===== src/rtl/fu_mult_wb_buf_pkg.sv =====
// Shared defines and types for the multiplier write-back buffer.
// Holds the machine-wide widths and the packed buffer entry layout.

`ifndef ROB_IDX_W
`define ROB_IDX_W 5
`endif

`ifndef PRF_IDX_W
`define PRF_IDX_W 6
`endif

`ifndef BR_MASK_W
`define BR_MASK_W 4
`endif

`ifndef ZERO_REG
`define ZERO_REG {`PRF_IDX_W{1'b0}}
`endif

package fu_mult_wb_buf_pkg;

    localparam int ROB_IDX_W = `ROB_IDX_W;
    localparam int PRF_IDX_W = `PRF_IDX_W;
    localparam int BR_MASK_W = `BR_MASK_W;
    localparam int PRODUCT_W = 64;

    typedef logic [BR_MASK_W-1:0] br_mask_t;

    // One buffered multiplier result waiting for the CDB.
    typedef struct packed {
        logic [PRODUCT_W-1:0] product;
        logic [ROB_IDX_W:0]   rob_idx;
        logic [PRF_IDX_W-1:0] dest_tag;
        br_mask_t             br_mask;
    } mult_entry_t;

    // True when a result depends on the branch named by the one-hot fix tag.
    function automatic logic mask_hit(input br_mask_t mask, input br_mask_t fix);
        return |(mask & fix);
    endfunction

    // Drop the resolving branch from a dependency mask when it was predicted correctly.
    function automatic br_mask_t mask_resolve(input br_mask_t mask, input br_mask_t fix,
                                              input logic correct);
        return correct ? (mask & ~fix) : mask;
    endfunction

endpackage


===== src/rtl/fu_mult_wb_buf.sv =====
// Result buffer between the multiplier's last stage and the CDB.
// Results queue in push order, are squashed on mispredicts, have their branch
// masks trimmed on correct predictions, and stall the multiplier when full.

`ifndef ROB_IDX_W
`define ROB_IDX_W 5
`endif

`ifndef PRF_IDX_W
`define PRF_IDX_W 6
`endif

`ifndef BR_MASK_W
`define BR_MASK_W 4
`endif

`ifndef ZERO_REG
`define ZERO_REG {`PRF_IDX_W{1'b0}}
`endif

module fu_mult_wb_buf
    import fu_mult_wb_buf_pkg::*;
#(
    parameter int DEPTH = 4
) (
    input  logic                  clk,
    input  logic                  rst_n,

    input  logic                  mult_done_i,
    input  logic [63:0]           mult_product_i,
    input  logic [`ROB_IDX_W:0]   mult_rob_idx_i,
    input  logic [`PRF_IDX_W-1:0] mult_dest_tag_i,
    input  logic [`BR_MASK_W-1:0] mult_br_mask_i,

    input  logic                  rob_br_recovery_i,
    input  logic                  rob_br_pred_correct_i,
    input  logic [`BR_MASK_W-1:0] rob_br_tag_fix_i,

    input  logic                  cdb_gnt_i,

    output logic                  stall_o,
    output logic                  cdb_req_o,
    output logic [63:0]           cdb_value_o,
    output logic [`ROB_IDX_W:0]   cdb_rob_idx_o,
    output logic [`PRF_IDX_W-1:0] cdb_dest_tag_o,
    output logic [`BR_MASK_W-1:0] cdb_br_mask_o
);

    localparam int PTR_W = (DEPTH > 1) ? $clog2(DEPTH) : 1;
    localparam int CNT_W = $clog2(DEPTH + 1);
    localparam logic [CNT_W-1:0] FULL_COUNT = CNT_W'(DEPTH);
    localparam logic [PTR_W-1:0] PTR_ONE    = PTR_W'(1);
    localparam logic [CNT_W-1:0] CNT_ONE    = CNT_W'(1);

    logic [PTR_W-1:0] head;
    logic [PTR_W-1:0] tail;
    logic [CNT_W-1:0] count;
    logic [DEPTH-1:0] valid;
    logic [DEPTH-1:0] valid_next;
    mult_entry_t      entries [DEPTH];

    mult_entry_t head_entry;
    mult_entry_t push_entry;
    br_mask_t    head_mask_resolved;
    logic        occupied;
    logic        head_squash;
    logic        incoming_squash;
    logic        push;
    logic        pop;
    logic        bubble;
    logic        retire;

    // Full flag comes straight from the registered count so the multiplier stall has no input paths.
    assign stall_o = (count == FULL_COUNT);

    // Decode this cycle's push, pop and bubble-retire decisions from state and inputs.
    always_comb begin
        occupied           = (count != '0);
        head_entry         = entries[head];
        head_squash        = rob_br_recovery_i && mask_hit(head_entry.br_mask, rob_br_tag_fix_i);
        head_mask_resolved = mask_resolve(head_entry.br_mask, rob_br_tag_fix_i,
                                          rob_br_pred_correct_i);

        cdb_req_o = occupied && valid[head] && !head_squash;
        pop       = cdb_req_o && cdb_gnt_i;
        bubble    = occupied && !valid[head];
        retire    = pop || bubble;

        incoming_squash = rob_br_recovery_i && mask_hit(mult_br_mask_i, rob_br_tag_fix_i);
        push            = mult_done_i && !stall_o && !incoming_squash;

        push_entry.product  = mult_product_i;
        push_entry.rob_idx  = mult_rob_idx_i;
        push_entry.dest_tag = mult_dest_tag_i;
        push_entry.br_mask  = mask_resolve(mult_br_mask_i, rob_br_tag_fix_i,
                                           rob_br_pred_correct_i);
    end

    // Head entry drives the broadcast; tag and mask are forced idle when nothing is requested.
    always_comb begin
        cdb_value_o    = head_entry.product;
        cdb_rob_idx_o  = head_entry.rob_idx;
        cdb_dest_tag_o = cdb_req_o ? head_entry.dest_tag : `ZERO_REG;
        cdb_br_mask_o  = cdb_req_o ? head_mask_resolved : '0;
    end

    // Next valid bits: squash dependents, retire the popped head, then mark the new tail entry.
    always_comb begin
        valid_next = valid;
        for (int i = 0; i < DEPTH; i++) begin
            if (rob_br_recovery_i && mask_hit(entries[i].br_mask, rob_br_tag_fix_i)) begin
                valid_next[i] = 1'b0;
            end
        end
        if (pop) begin
            valid_next[head] = 1'b0;
        end
        if (push) begin
            valid_next[tail] = 1'b1;
        end
    end

    // Pointer, occupancy and valid-bit state; squashed slots stay counted until bubble-retired.
    always_ff @(posedge clk or negedge rst_n) begin
        if (!rst_n) begin
            head  <= '0;
            tail  <= '0;
            count <= '0;
            valid <= '0;
        end else begin
            valid <= valid_next;
            if (retire) begin
                head <= head + PTR_ONE;
            end
            if (push) begin
                tail <= tail + PTR_ONE;
            end
            if (push && !retire) begin
                count <= count + CNT_ONE;
            end else if (retire && !push) begin
                count <= count - CNT_ONE;
            end
        end
    end

    // Payload storage: write the pushed result and trim masks of every stored result on a correct prediction.
    always_ff @(posedge clk) begin
        for (int i = 0; i < DEPTH; i++) begin
            if (push && (tail == PTR_W'(i))) begin
                entries[i] <= push_entry;
            end else if (rob_br_pred_correct_i) begin
                entries[i].br_mask <= entries[i].br_mask & ~rob_br_tag_fix_i;
            end
        end
    end

endmodule


===== config.mk =====
export PLATFORM = asap7
export DESIGN_NAME = fu_mult_wb_buf
export DESIGN_NICKNAME = d
export VERILOG_FILES = /design/src/rtl/fu_mult_wb_buf_pkg.sv /design/src/rtl/fu_mult_wb_buf.sv
export SDC_FILE = /design/constraint.sdc
export NUM_CORES = 1
export LEC_CHECK = 0
export BUFFER_PORTS_ARGS = -buffer_cell BUFx2_ASAP7_75t_R
export CAP_MARGIN = 20
export CORE_UTILIZATION = 35
export CORNER = WC
export CTS_CLUSTER_SIZE = 24
export DETAILED_ROUTE_END_ITERATION = 8
export PLACE_DENSITY = 0.56
export RECOVER_POWER = 50
export SETUP_SLACK_MARGIN = 10.0
export SYNTH_ARGS = -nofsm -noshare
export SYNTH_HDL_FRONTEND = slang
export SYNTH_SLANG_ARGS = --single-unit

===== constraint.sdc =====
# times in ps, capacitances in fF
create_clock -name clk -period 640 [get_ports clk]
set_input_delay 128 -clock clk [delete_from_list [all_inputs] [get_ports clk]]
set_output_delay 128 -clock clk [all_outputs]
set_load 5 [all_outputs]

==> results.cfg, run 1 <==
[run_status]
status = finished, violations left
violations = negative setup slack

[logic_synthesis]
yosys_register_bits = 331
async_flop_share_pct = 3.32
synth-seq-area-share_pct = 43.8
synth.distinct_cells = 31
synth_warnings = 1
synthCells = 1775
synth_ff_type = DFFHQNx1
syn_area_um2 = 223
synth_area_per_cell_um2 = 0.126

[pwr]
p_clk_share_pct = 12.0
p_sw_share_pct = 35.5
p_switching_mw = 1.12
intPower_mw = 2.04
ir_drop_uv = 3260
seqPwrFrac_pct = 33.6
power.leakage_nw = 3050
cellPowerDensity_nw_per_um2 = 12400
combPwrFrac_pct = 54.4

[detailed_routing]
drt_pass1_iterations = 4
num_vias = 15500
drc = 0
wl_m4_um = 390
drt-m2-wl_um = 2260
first_iter_violations = 414
wl_per_cell_um = 2.38
vias_per_cell = 7.09
route.m3.wl_um = 2400
ant_nets = 0
drt-total-wl_um = 5190

[global_routing]
grt-ovfl-total = 0
grt_pass1_wl_um = 7600
grt_max_degree = 79
grt_pass1_vias = 14200
grt_usage_pct = 7.92

[finish]
design_area_um2 = 255
drive_above_1_share_pct = 32.2
multi_input_area_um2 = 104
area_growth_pct = 14.7
antenna_cells = 0
final_nets = 2031
seq_area_um2 = 97.5
fillers = 3070

[placement]
routabilityCongestion = 0.532
port_buffers = 171
dpl_cell_area_um2 = 234
hpwl_um = 2990

[worst_setup_path]
critPathRequiredTime_ps = 512
setup.worst_path.end = cdb_br_mask_o[1]
cp-startpoint = head[0]
cp_max_fo = 6
startpoint_type = flop
reg2reg_to = entries[0][3]
worst_setup_path_end_kind = output pin
r2r_start = count[0]
cp.arrival_ps = 610
worst_r2r_path_depth = 6
reg2reg_slack_ps = 55
critPathKind = flop to output pin

[clocking]
path_clk_slew_ps = 24
cts_inserted_buffers = 21
clock_latency_ps = 128
htree_levels = 1
cts.sinks = 331
cts_root_buffer = BUFx8
cts_tree = done
clock_path_buffers = 3

[sta]
finalWorstSetupSlack_ps = -97.6
fin_crit_ps = 738
skew_ps = 10.8
slew_viol_final = 0
final_hold_viol_count = 0
fin_crit_sh_pct = 115
rsz0062_at_grt = true
worst_pin_slew_ps = 308
fin_tns_setup_ps = -4679
max_freq_mhz = 1360
hold-worst-slack_ps = 24.7
maxSlewHeadroom_pct = 3.88
setup_viol = 81

[hold_path]
min_path_type = input port to async pin

[die]
die_area_um2 = 741
dieWidth_um = 27.2
rows = 93
die_h_um = 27.2
ios = 172
start_util_pct = 35.3
core_um2 = 632

[run]
maxCapViolCount = 0
==> layout by cell type, fill, tap and decap left out, types with 2 or more instances in the layout <==
cell         instances
AND2x2             142
BUFx12f             24
BUFx6f              30
INVx3                3
NOR2x1             225
TIEHIx1             11
NAND2x1            111
BUFx2              158
OR3x1                4
AO22x1               7
OAI21x1              7
OR2x2                3
BUFx8                4
AO21x2              15
BUFx4f               9
AO221x1              5
NAND2x2              3
DFFHQNx1           320
INVx1              177
OA22x2               2
AND4x1               4
AND2x4              16
BUFx3               55
OA21x2               9
DFFASRHQNx1         11
BUFx16f             24
OA211x2            110
AND3x1               5
BUFx10               5
BUFx5                2
XNOR2x2              7
AO21x1             435
==> sequential cells by signal, summed over array words and instances, names as in the netlist <==
name     count
count        3
tail         2
entries    320
head         2
valid        4
==> kinds of logic after synthesis <==
kind of cell              share of synthesized area, %
DFF                                               43.8
xor gates and xnor gates                         0.576
AOI/OAI and AO/OA                                 25.2
buffers and inverters                             9.70
other                                           0.0196
and+or+nand+nor                                   20.7
==> cell type report <==
type                            instances  share of cell area (%)
Clock inverter                          3                   0.205
Multi-Input combinational cell       1116                    40.7
Inverter                              179                    3.08
Tap cell                              233                    2.66
Tie cell                               11                   0.188
Sequential cell                       331                    38.2
Clock buffer                           32                    3.18
Timing Repair Buffer                  281                    11.8
==> through the flow <==
step / setup WS (ps) / instances / utilization [%] / power (mW)
floorplan: 52.2 / 1785 / - / 2.37
global placement: 20.6 / 2091 / 37.1 / 2.58
detailed placement: 14.1 / 2091 / 37.1 / 2.59
CTS: -94.4 / 2149 / 39.3 / 3.06
global route: -116 / 2186 / 40.4 / 3.28
finish: -97.6 / 2186 / 40.4 / 3.17
==> routing by layer <==
layer,up-vias,global-route usage (%),share of wire (%)
M7,-,0,0
M6,0,0,0
M5,0,1.54,2.8
M4,138,1.62,7.5
M3,738,15.6,46
M2,8544,19.8,44
M1,6070,-,-
==> worst min-delay path by stage <==
stage	end	slack [ps]	startpoint	cells past startpoint
2_1_floorplan	entries[2][79]	97	entries[2][79]	2
4_1_cts	count[2]	21	rst_n	2
3_5_place_dp	entries[2][79]	99	entries[2][79]	2
5_1_grt	valid[0]	19	rst_n	2
3_3_place_gp	entries[2][79]	99	entries[2][79]	2
6_report	valid[3]	25	rst_n	2
==> power groups by stage <==
| stage | Combinational (mW) | Sequential (mW) | Clock, mW |
|---|---|---|---|
| 5_1_grt | 1.80 | 1.08 | 0.401 |
| 4_1_cts | 1.61 | 1.06 | 0.387 |
| 2_1_floorplan | 1.30 | 1.07 | 0 |
| 3_3_place_gp | 1.50 | 1.08 | 0 |
| 6_report | 1.72 | 1.07 | 0.380 |
| 3_5_place_dp | 1.50 | 1.08 | 0 |
==> cells in the mapped netlist (11+ instances only) <==
cell type,number,area share [%]
DFFASRHQNx1,11,1.9
NAND2x1,114,4.5
OA211x2,109,5.7
BUFx3,15,0.59
BUFx2,111,3.6
AND2x4,15,0.98
NOR2x1,226,8.9
AO21x1,435,17
INVx1,179,3.5
AO21x2,15,0.69
AND2x2,143,5.6
DFFHQNx1,320,42
==> critical path, cell delays in order, from the launching register on <==
cell and delay [ps]:
DFFASRHQNx1 121, BUFx6f 46, AND2x4 30, AO21x1 39
OA22x2 43, AND4x1 32, OA211x2 66, OA211x2 68
BUFx6f 32
==> timing repair <==
action,4_1_cts,5_1_grt
hold buffers,1,0
pin swaps,11,15
setup buffers,9,21
gates resized for setup,89,111
setup endpoints to repair,81,81
gates cloned,13,16
endpoints found under the hold margin,11,0
Note: power is estimated with default switching activity, not from simulation.
==> inputs of run 2 (changes only) <==
==> constraint.sdc (replaced) <==
# times in ps, capacitances in fF
create_clock -name clk -period 640 [get_ports clk]
set_input_delay 64 -clock clk [delete_from_list [all_inputs] [get_ports clk]]
set_output_delay 64 -clock clk [all_outputs]
set_load 5 [all_outputs]
==> run 2 against run 1 <==
  * The flow finishes with violations (max-slew violations, negative setup slack)
  * First-iteration DRC count fell by 23%
  * Final cell count rose by 6.2%
  * Core utilization rose by 0.76 points
  * Count of clock-buffer cells in the layout rose by 1
  * Worst hold slack got worse by 21 ps
  * Worst setup slack improved by 89 ps
  * Sequential share of layout area fell by 0.71 points
  * Critical path depth did not move
  * Via count rose by 2.3%
  * Clock skew rose by 1.6 ps
  * Wire length fell by 2.7%
  * Die area did not move
  * Critical path type unchanged
  * Largest cell class unchanged
==> results.cfg, run 2 (synthesis results as in run 1) <==
[clocking]
clock_path_buffers = 3
cts_root_buffer = BUFx8
cts_inserted_buffers = 20
clock_latency_ps = 128
htree_levels = 1
cts.sinks = 331
path_clk_slew_ps = 26
cts_tree = done

[detailed_routing]
first_iter_violations = 317
ant_nets = 0
wl_per_cell_um = 2.18
vias_per_cell = 6.82
drt-total-wl_um = 5050
drc = 0
num_vias = 15800
drt_pass1_iterations = 4

[finish]
layout_commonest_cell = AO21x1
fillers = 3103
final_nets = 2164
layout_common_cells = 434 x AO21x1, 360 x BUFx2, 320 x DFFHQNx1
top_register = entries
reg_top3 = entries x320, valid x4, count x3
area_growth_pct = 16.8
drive_above_1_share_pct = 36.4
antenna_cells = 0
design_area_um2 = 260
largest_register_ffs = 320

[sta]
final_hold_viol_count = 0
skew_ps = 12.4
rsz0062_at_grt = true
maxSlewHeadroom_pct = -4.87
finalWorstSetupSlack_ps = -8.30
slew_viol_final = 85
setup_viol = 15
fin_tns_setup_ps = -64.1
worst_pin_slew_ps = 336
fin_crit_ps = 648
max_freq_mhz = 1540
fin_crit_sh_pct = 101

[die]
rows = 93
dieWidth_um = 27.2
ios = 172
start_util_pct = 35.3
die_area_um2 = 741
core_um2 = 632
die_h_um = 27.2

[worst_setup_path]
critPathKind = flop to output pin
critPathRequiredTime_ps = 576
cp_max_fo = 6
worst_setup_path_end_kind = output pin
cp.arrival_ps = 584
startpoint_type = flop

[hold_path]
min_path_type = input port to flop

[run]
maxCapViolCount = 0

[pwr]
cellPowerDensity_nw_per_um2 = 11800
p_sw_share_pct = 35.6
intPower_mw = 1.97
ir_drop_uv = 3000
combPwrFrac_pct = 52.9
p_clk_share_pct = 12.4
power.leakage_nw = 3040
p_switching_mw = 1.09
finalPower_mw = 3.06
seqPwrFrac_pct = 34.7

[placement]
port_buffers = 171
routabilityCongestion = 0.544
dp_worst_setup_slack_ps = 49.4
hpwl_um = 2950
dpl_cell_area_um2 = 233

[global_routing]
grt_max_degree = 78
grt_pass1_vias = 14900
grt_pass1_wl_um = 7630
grt-ovfl-total = 0
grt_usage_pct = 7.83

[run_status]
status = finished, violations left
violations = max-slew violations, negative setup slack
-- run 2: changes by cell type in the layout (fill, tap and decap cells not counted), moves of 4 or more --
cell / delta
BUFx10: +7
AND2x2: +6
BUFx8: +4
BUFx12f: -16
BUFx4f: -5
AND2x4: -6
BUFx6f: -16
BUFx2: +202
BUFx3: -39
-- run 2: metal layers --
layer / routed length [um] / part of all wire [%] / track usage, %
M7: 0 / 0 / 0
M6: 0 / 0 / 0
M5: 144 / 2.8 / 1.39
M4: 347 / 6.9 / 1.70
M3: 2380 / 47 / 15.7
M2: 2180 / 43 / 19.3
-- run 2: final timing paths --
path / cells after the start / to / slack, ps / startpoint
hold / removal: 3 / entries[2][62] / 4 / mult_product_i[46]
max in group asynchronous: 5 / count[2] / 577 / rst_n
min in group asynchronous: 5 / valid[2] / 29 / rst_n
setup / recovery: 8 / cdb_br_mask_o[3] / -8 / head[0]
hold reg to reg: 2 / entries[2][79] / 99 / entries[2][79]
setup reg to reg: 7 / entries[2][39] / 9 / count[0]
-- run 2: power groups by stage --
stage | clock [mW] | combinational, mW | sequential [mW]
floorplan | 0 | 1.30 | 1.07
global placement | 0 | 1.49 | 1.08
detailed placement | 0 | 1.50 | 1.08
CTS | 0.389 | 1.58 | 1.06
global route | 0.404 | 1.70 | 1.08
finish | 0.381 | 1.62 | 1.06
-- run 2: layout make-up --
class                           instances  area [um2]  area share [%]
Multi-Input combinational cell       1116         104            39.8
Sequential cell                       331        97.5            37.5
Timing Repair Buffer                  415        35.5            13.6
Clock buffer                           33        8.33            3.20
Inverter                              179        7.87            3.03
Tap cell                              233        6.79            2.61
Tie cell                               11       0.481           0.185
Clock inverter                          3       0.262           0.101
-- run 2: what timing repair did --
action                     CTS  global route
setup endpoints to repair   81            75
hold endpoints to repair   334            14
gates resized for setup     78            25
gates cloned                 3            12
pin swaps                    6            14
setup buffers               10             0
hold buffers               173             3
-- run 2: metrics by stage --
| step | hold slack [ps] | utilization (%) | instances |
|---|---|---|---|
| finish | 4.03 | 41.2 | 2321 |
| detailed placement | 76.2 | 36.9 | 2084 |
| floorplan | 35.8 | - | 1785 |
| global placement | 76.1 | 36.9 | 2084 |
| global route | 0.173 | 41.2 | 2321 |
| CTS | 0.289 | 40.8 | 2306 |
-- run 2: critical path, stage by stage (launching register included) --
cell and delay [ps]:
DFFASRHQNx1 100, BUFx3 43, AND2x2 32, AO21x1 37, OA22x2 41, AND4x2 32, OA211x2 64, OA211x2 71
BUFx6f 34
==> inputs of run 3 (changes only) <==
- ABC_CLOCK_PERIOD_IN_PS: default -> 640
- TNS_END_PERCENT: default -> 1
==> run 3 against run 2 <==
  * The flow finishes with violations (negative setup slack)
  * Die area unchanged
  * Clock skew increased by 0.41 ps
  * Final cell count is 0.60% lower
  * Largest cell class unchanged
  * Count of clock-buffer cells in the layout is the same
  * Maximum frequency shrank 0.36%
  * Sequential share of layout area rose by 0.37 points
  * Combinational power fell by 3%
  * Largest power group unchanged
  * Worst hold slack about the same
  * Non-clock buffer count shrank 14
  * Wire length decreased by 5.1%
  * Total power is 1.7% lower
  * Core utilization fell by 0.40 points
==> results.cfg, run 3 (synthesis results as in run 1) <==
[worst_setup_path]
cp_max_fo = 6
cp.arrival_ps = 587
worst_setup_path_end_kind = output pin
critPathKind = flop to output pin
startpoint_type = flop
critPathRequiredTime_ps = 576

[finish]
antenna_cells = 0
fin_util_pct = 40.8
final_nets = 2150
drive_above_1_share_pct = 36.0
reg_top3 = entries x320, valid x4, count x3
layout_common_cells = 434 x AO21x1, 341 x BUFx2, 320 x DFFHQNx1
top_register = entries
fillers = 3097
area_growth_pct = 15.7
layout_commonest_cell = AO21x1
largest_register_ffs = 320

[sta]
max_freq_mhz = 1540
final_hold_viol_count = 0
rsz0062_at_grt = true
maxSlewHeadroom_pct = 31.3
worst_pin_slew_ps = 220
finalWorstSetupSlack_ps = -10.7
fin_tns_setup_ps = -62.4
setup_viol = 12
fin_crit_ps = 651
skew_ps = 12.9
fin_crit_sh_pct = 102
slew_viol_final = 0

[die]
die_area_um2 = 741
ios = 172
die_h_um = 27.2
rows = 93
dieWidth_um = 27.2
start_util_pct = 35.3
core_um2 = 632

[global_routing]
grt_usage_pct = 7.72
grt_max_degree = 78
grt-ovfl-total = 0
grt_pass1_vias = 14800
grt_pass1_wl_um = 7540

[pwr]
ir_drop_uv = 3020
cellPowerDensity_nw_per_um2 = 11700
power.leakage_nw = 2990

[detailed_routing]
drt-total-wl_um = 4800
drt_pass1_iterations = 3
vias_per_cell = 6.74
num_vias = 15500
wl_per_cell_um = 2.08
drc = 0
first_iter_violations = 309
ant_nets = 0

[placement]
hpwl_um = 2950
routabilityCongestion = 0.544
port_buffers = 171

[clocking]
cts_tree = done
path_clk_slew_ps = 27
clock_path_buffers = 3
cts_inserted_buffers = 20
clock_latency_ps = 128
htree_levels = 1
cts_root_buffer = BUFx8
cts.sinks = 331

[hold_path]
min_path_type = input port to flop

[run_status]
violations = negative setup slack
status = finished, violations left

[run]
maxCapViolCount = 0
run 3: power breakdown:
group / switching [mW] / leakage, nW / internal (mW)
sequential: 0.137 / 982 / 0.924
clock: 0.168 / 181 / 0.213
combinational: 0.767 / 1830 / 0.798
total: 1.07 / 2990 / 1.94
run 3: final timing paths:
path | start | endpoint | slack, ps | cells after the start
max reg2reg | count[0] | entries[2][9] | 66 | 8
max | head[0] | cdb_br_mask_o[0] | -11 | 8
max in group asynchronous | rst_n | count[0] | 577 | 5
min | mult_product_i[46] | entries[2][62] | 4 | 3
min reg2reg | entries[2][79] | entries[2][79] | 99 | 2
min in group asynchronous | rst_n | valid[2] | 29 | 5
run 3: worst max-delay path: stages, from the launching register on:
cell	delay [ps]
DFFASRHQNx1	100
BUFx3	44
AND2x2	32
AO21x1	37
OA22x2	41
AND4x2	33
OA211x2	65
OA211x2	71
BUFx6f	33
run 3: layout make-up:
type                       count  area, um2  area share [%]
sequential                   331       97.5            37.8
clock inverter                 3      0.262           0.102
multi-input combinational   1116        104            40.3
inverter                     179       7.87            3.05
tap                          233       6.79            2.64
clock buffer                  33       8.33            3.23
tie                           11      0.481           0.187
timing repair buffer         401       32.7            12.7
run 3: routing by layer:
metal | GRT usage, % | wire length (um)
M2 | 19.0 | 2090
M3 | 15.4 | 2250
M4 | 1.69 | 307
M5 | 1.39 | 146
M6 | 0 | 0
M7 | 0 | 0
run 3: through the flow:
stage                     area [um2]  total power, mW  worst slack (ps)  cells  hold WS (ps)
after floorplan                  223             2.37               116   1785          35.8
after global placement           233             2.57              51.2   2084          76.1
after detailed placement         233             2.58              49.4   2084          76.2
after CTS                        257             3.02             -11.5   2304         0.289
after global routing             258             3.13             -27.7   2307         0.172
final                            258             3.01             -10.7   2307          3.99
run 3: timing repair:
action	in CTS	in global routing
hold buffers	173	3
gates cloned	1	0
pin swaps	7	9
endpoints found under the hold margin	334	14
setup endpoints to repair	81	75
setup buffers	10	0
gates resized for setup	71	20
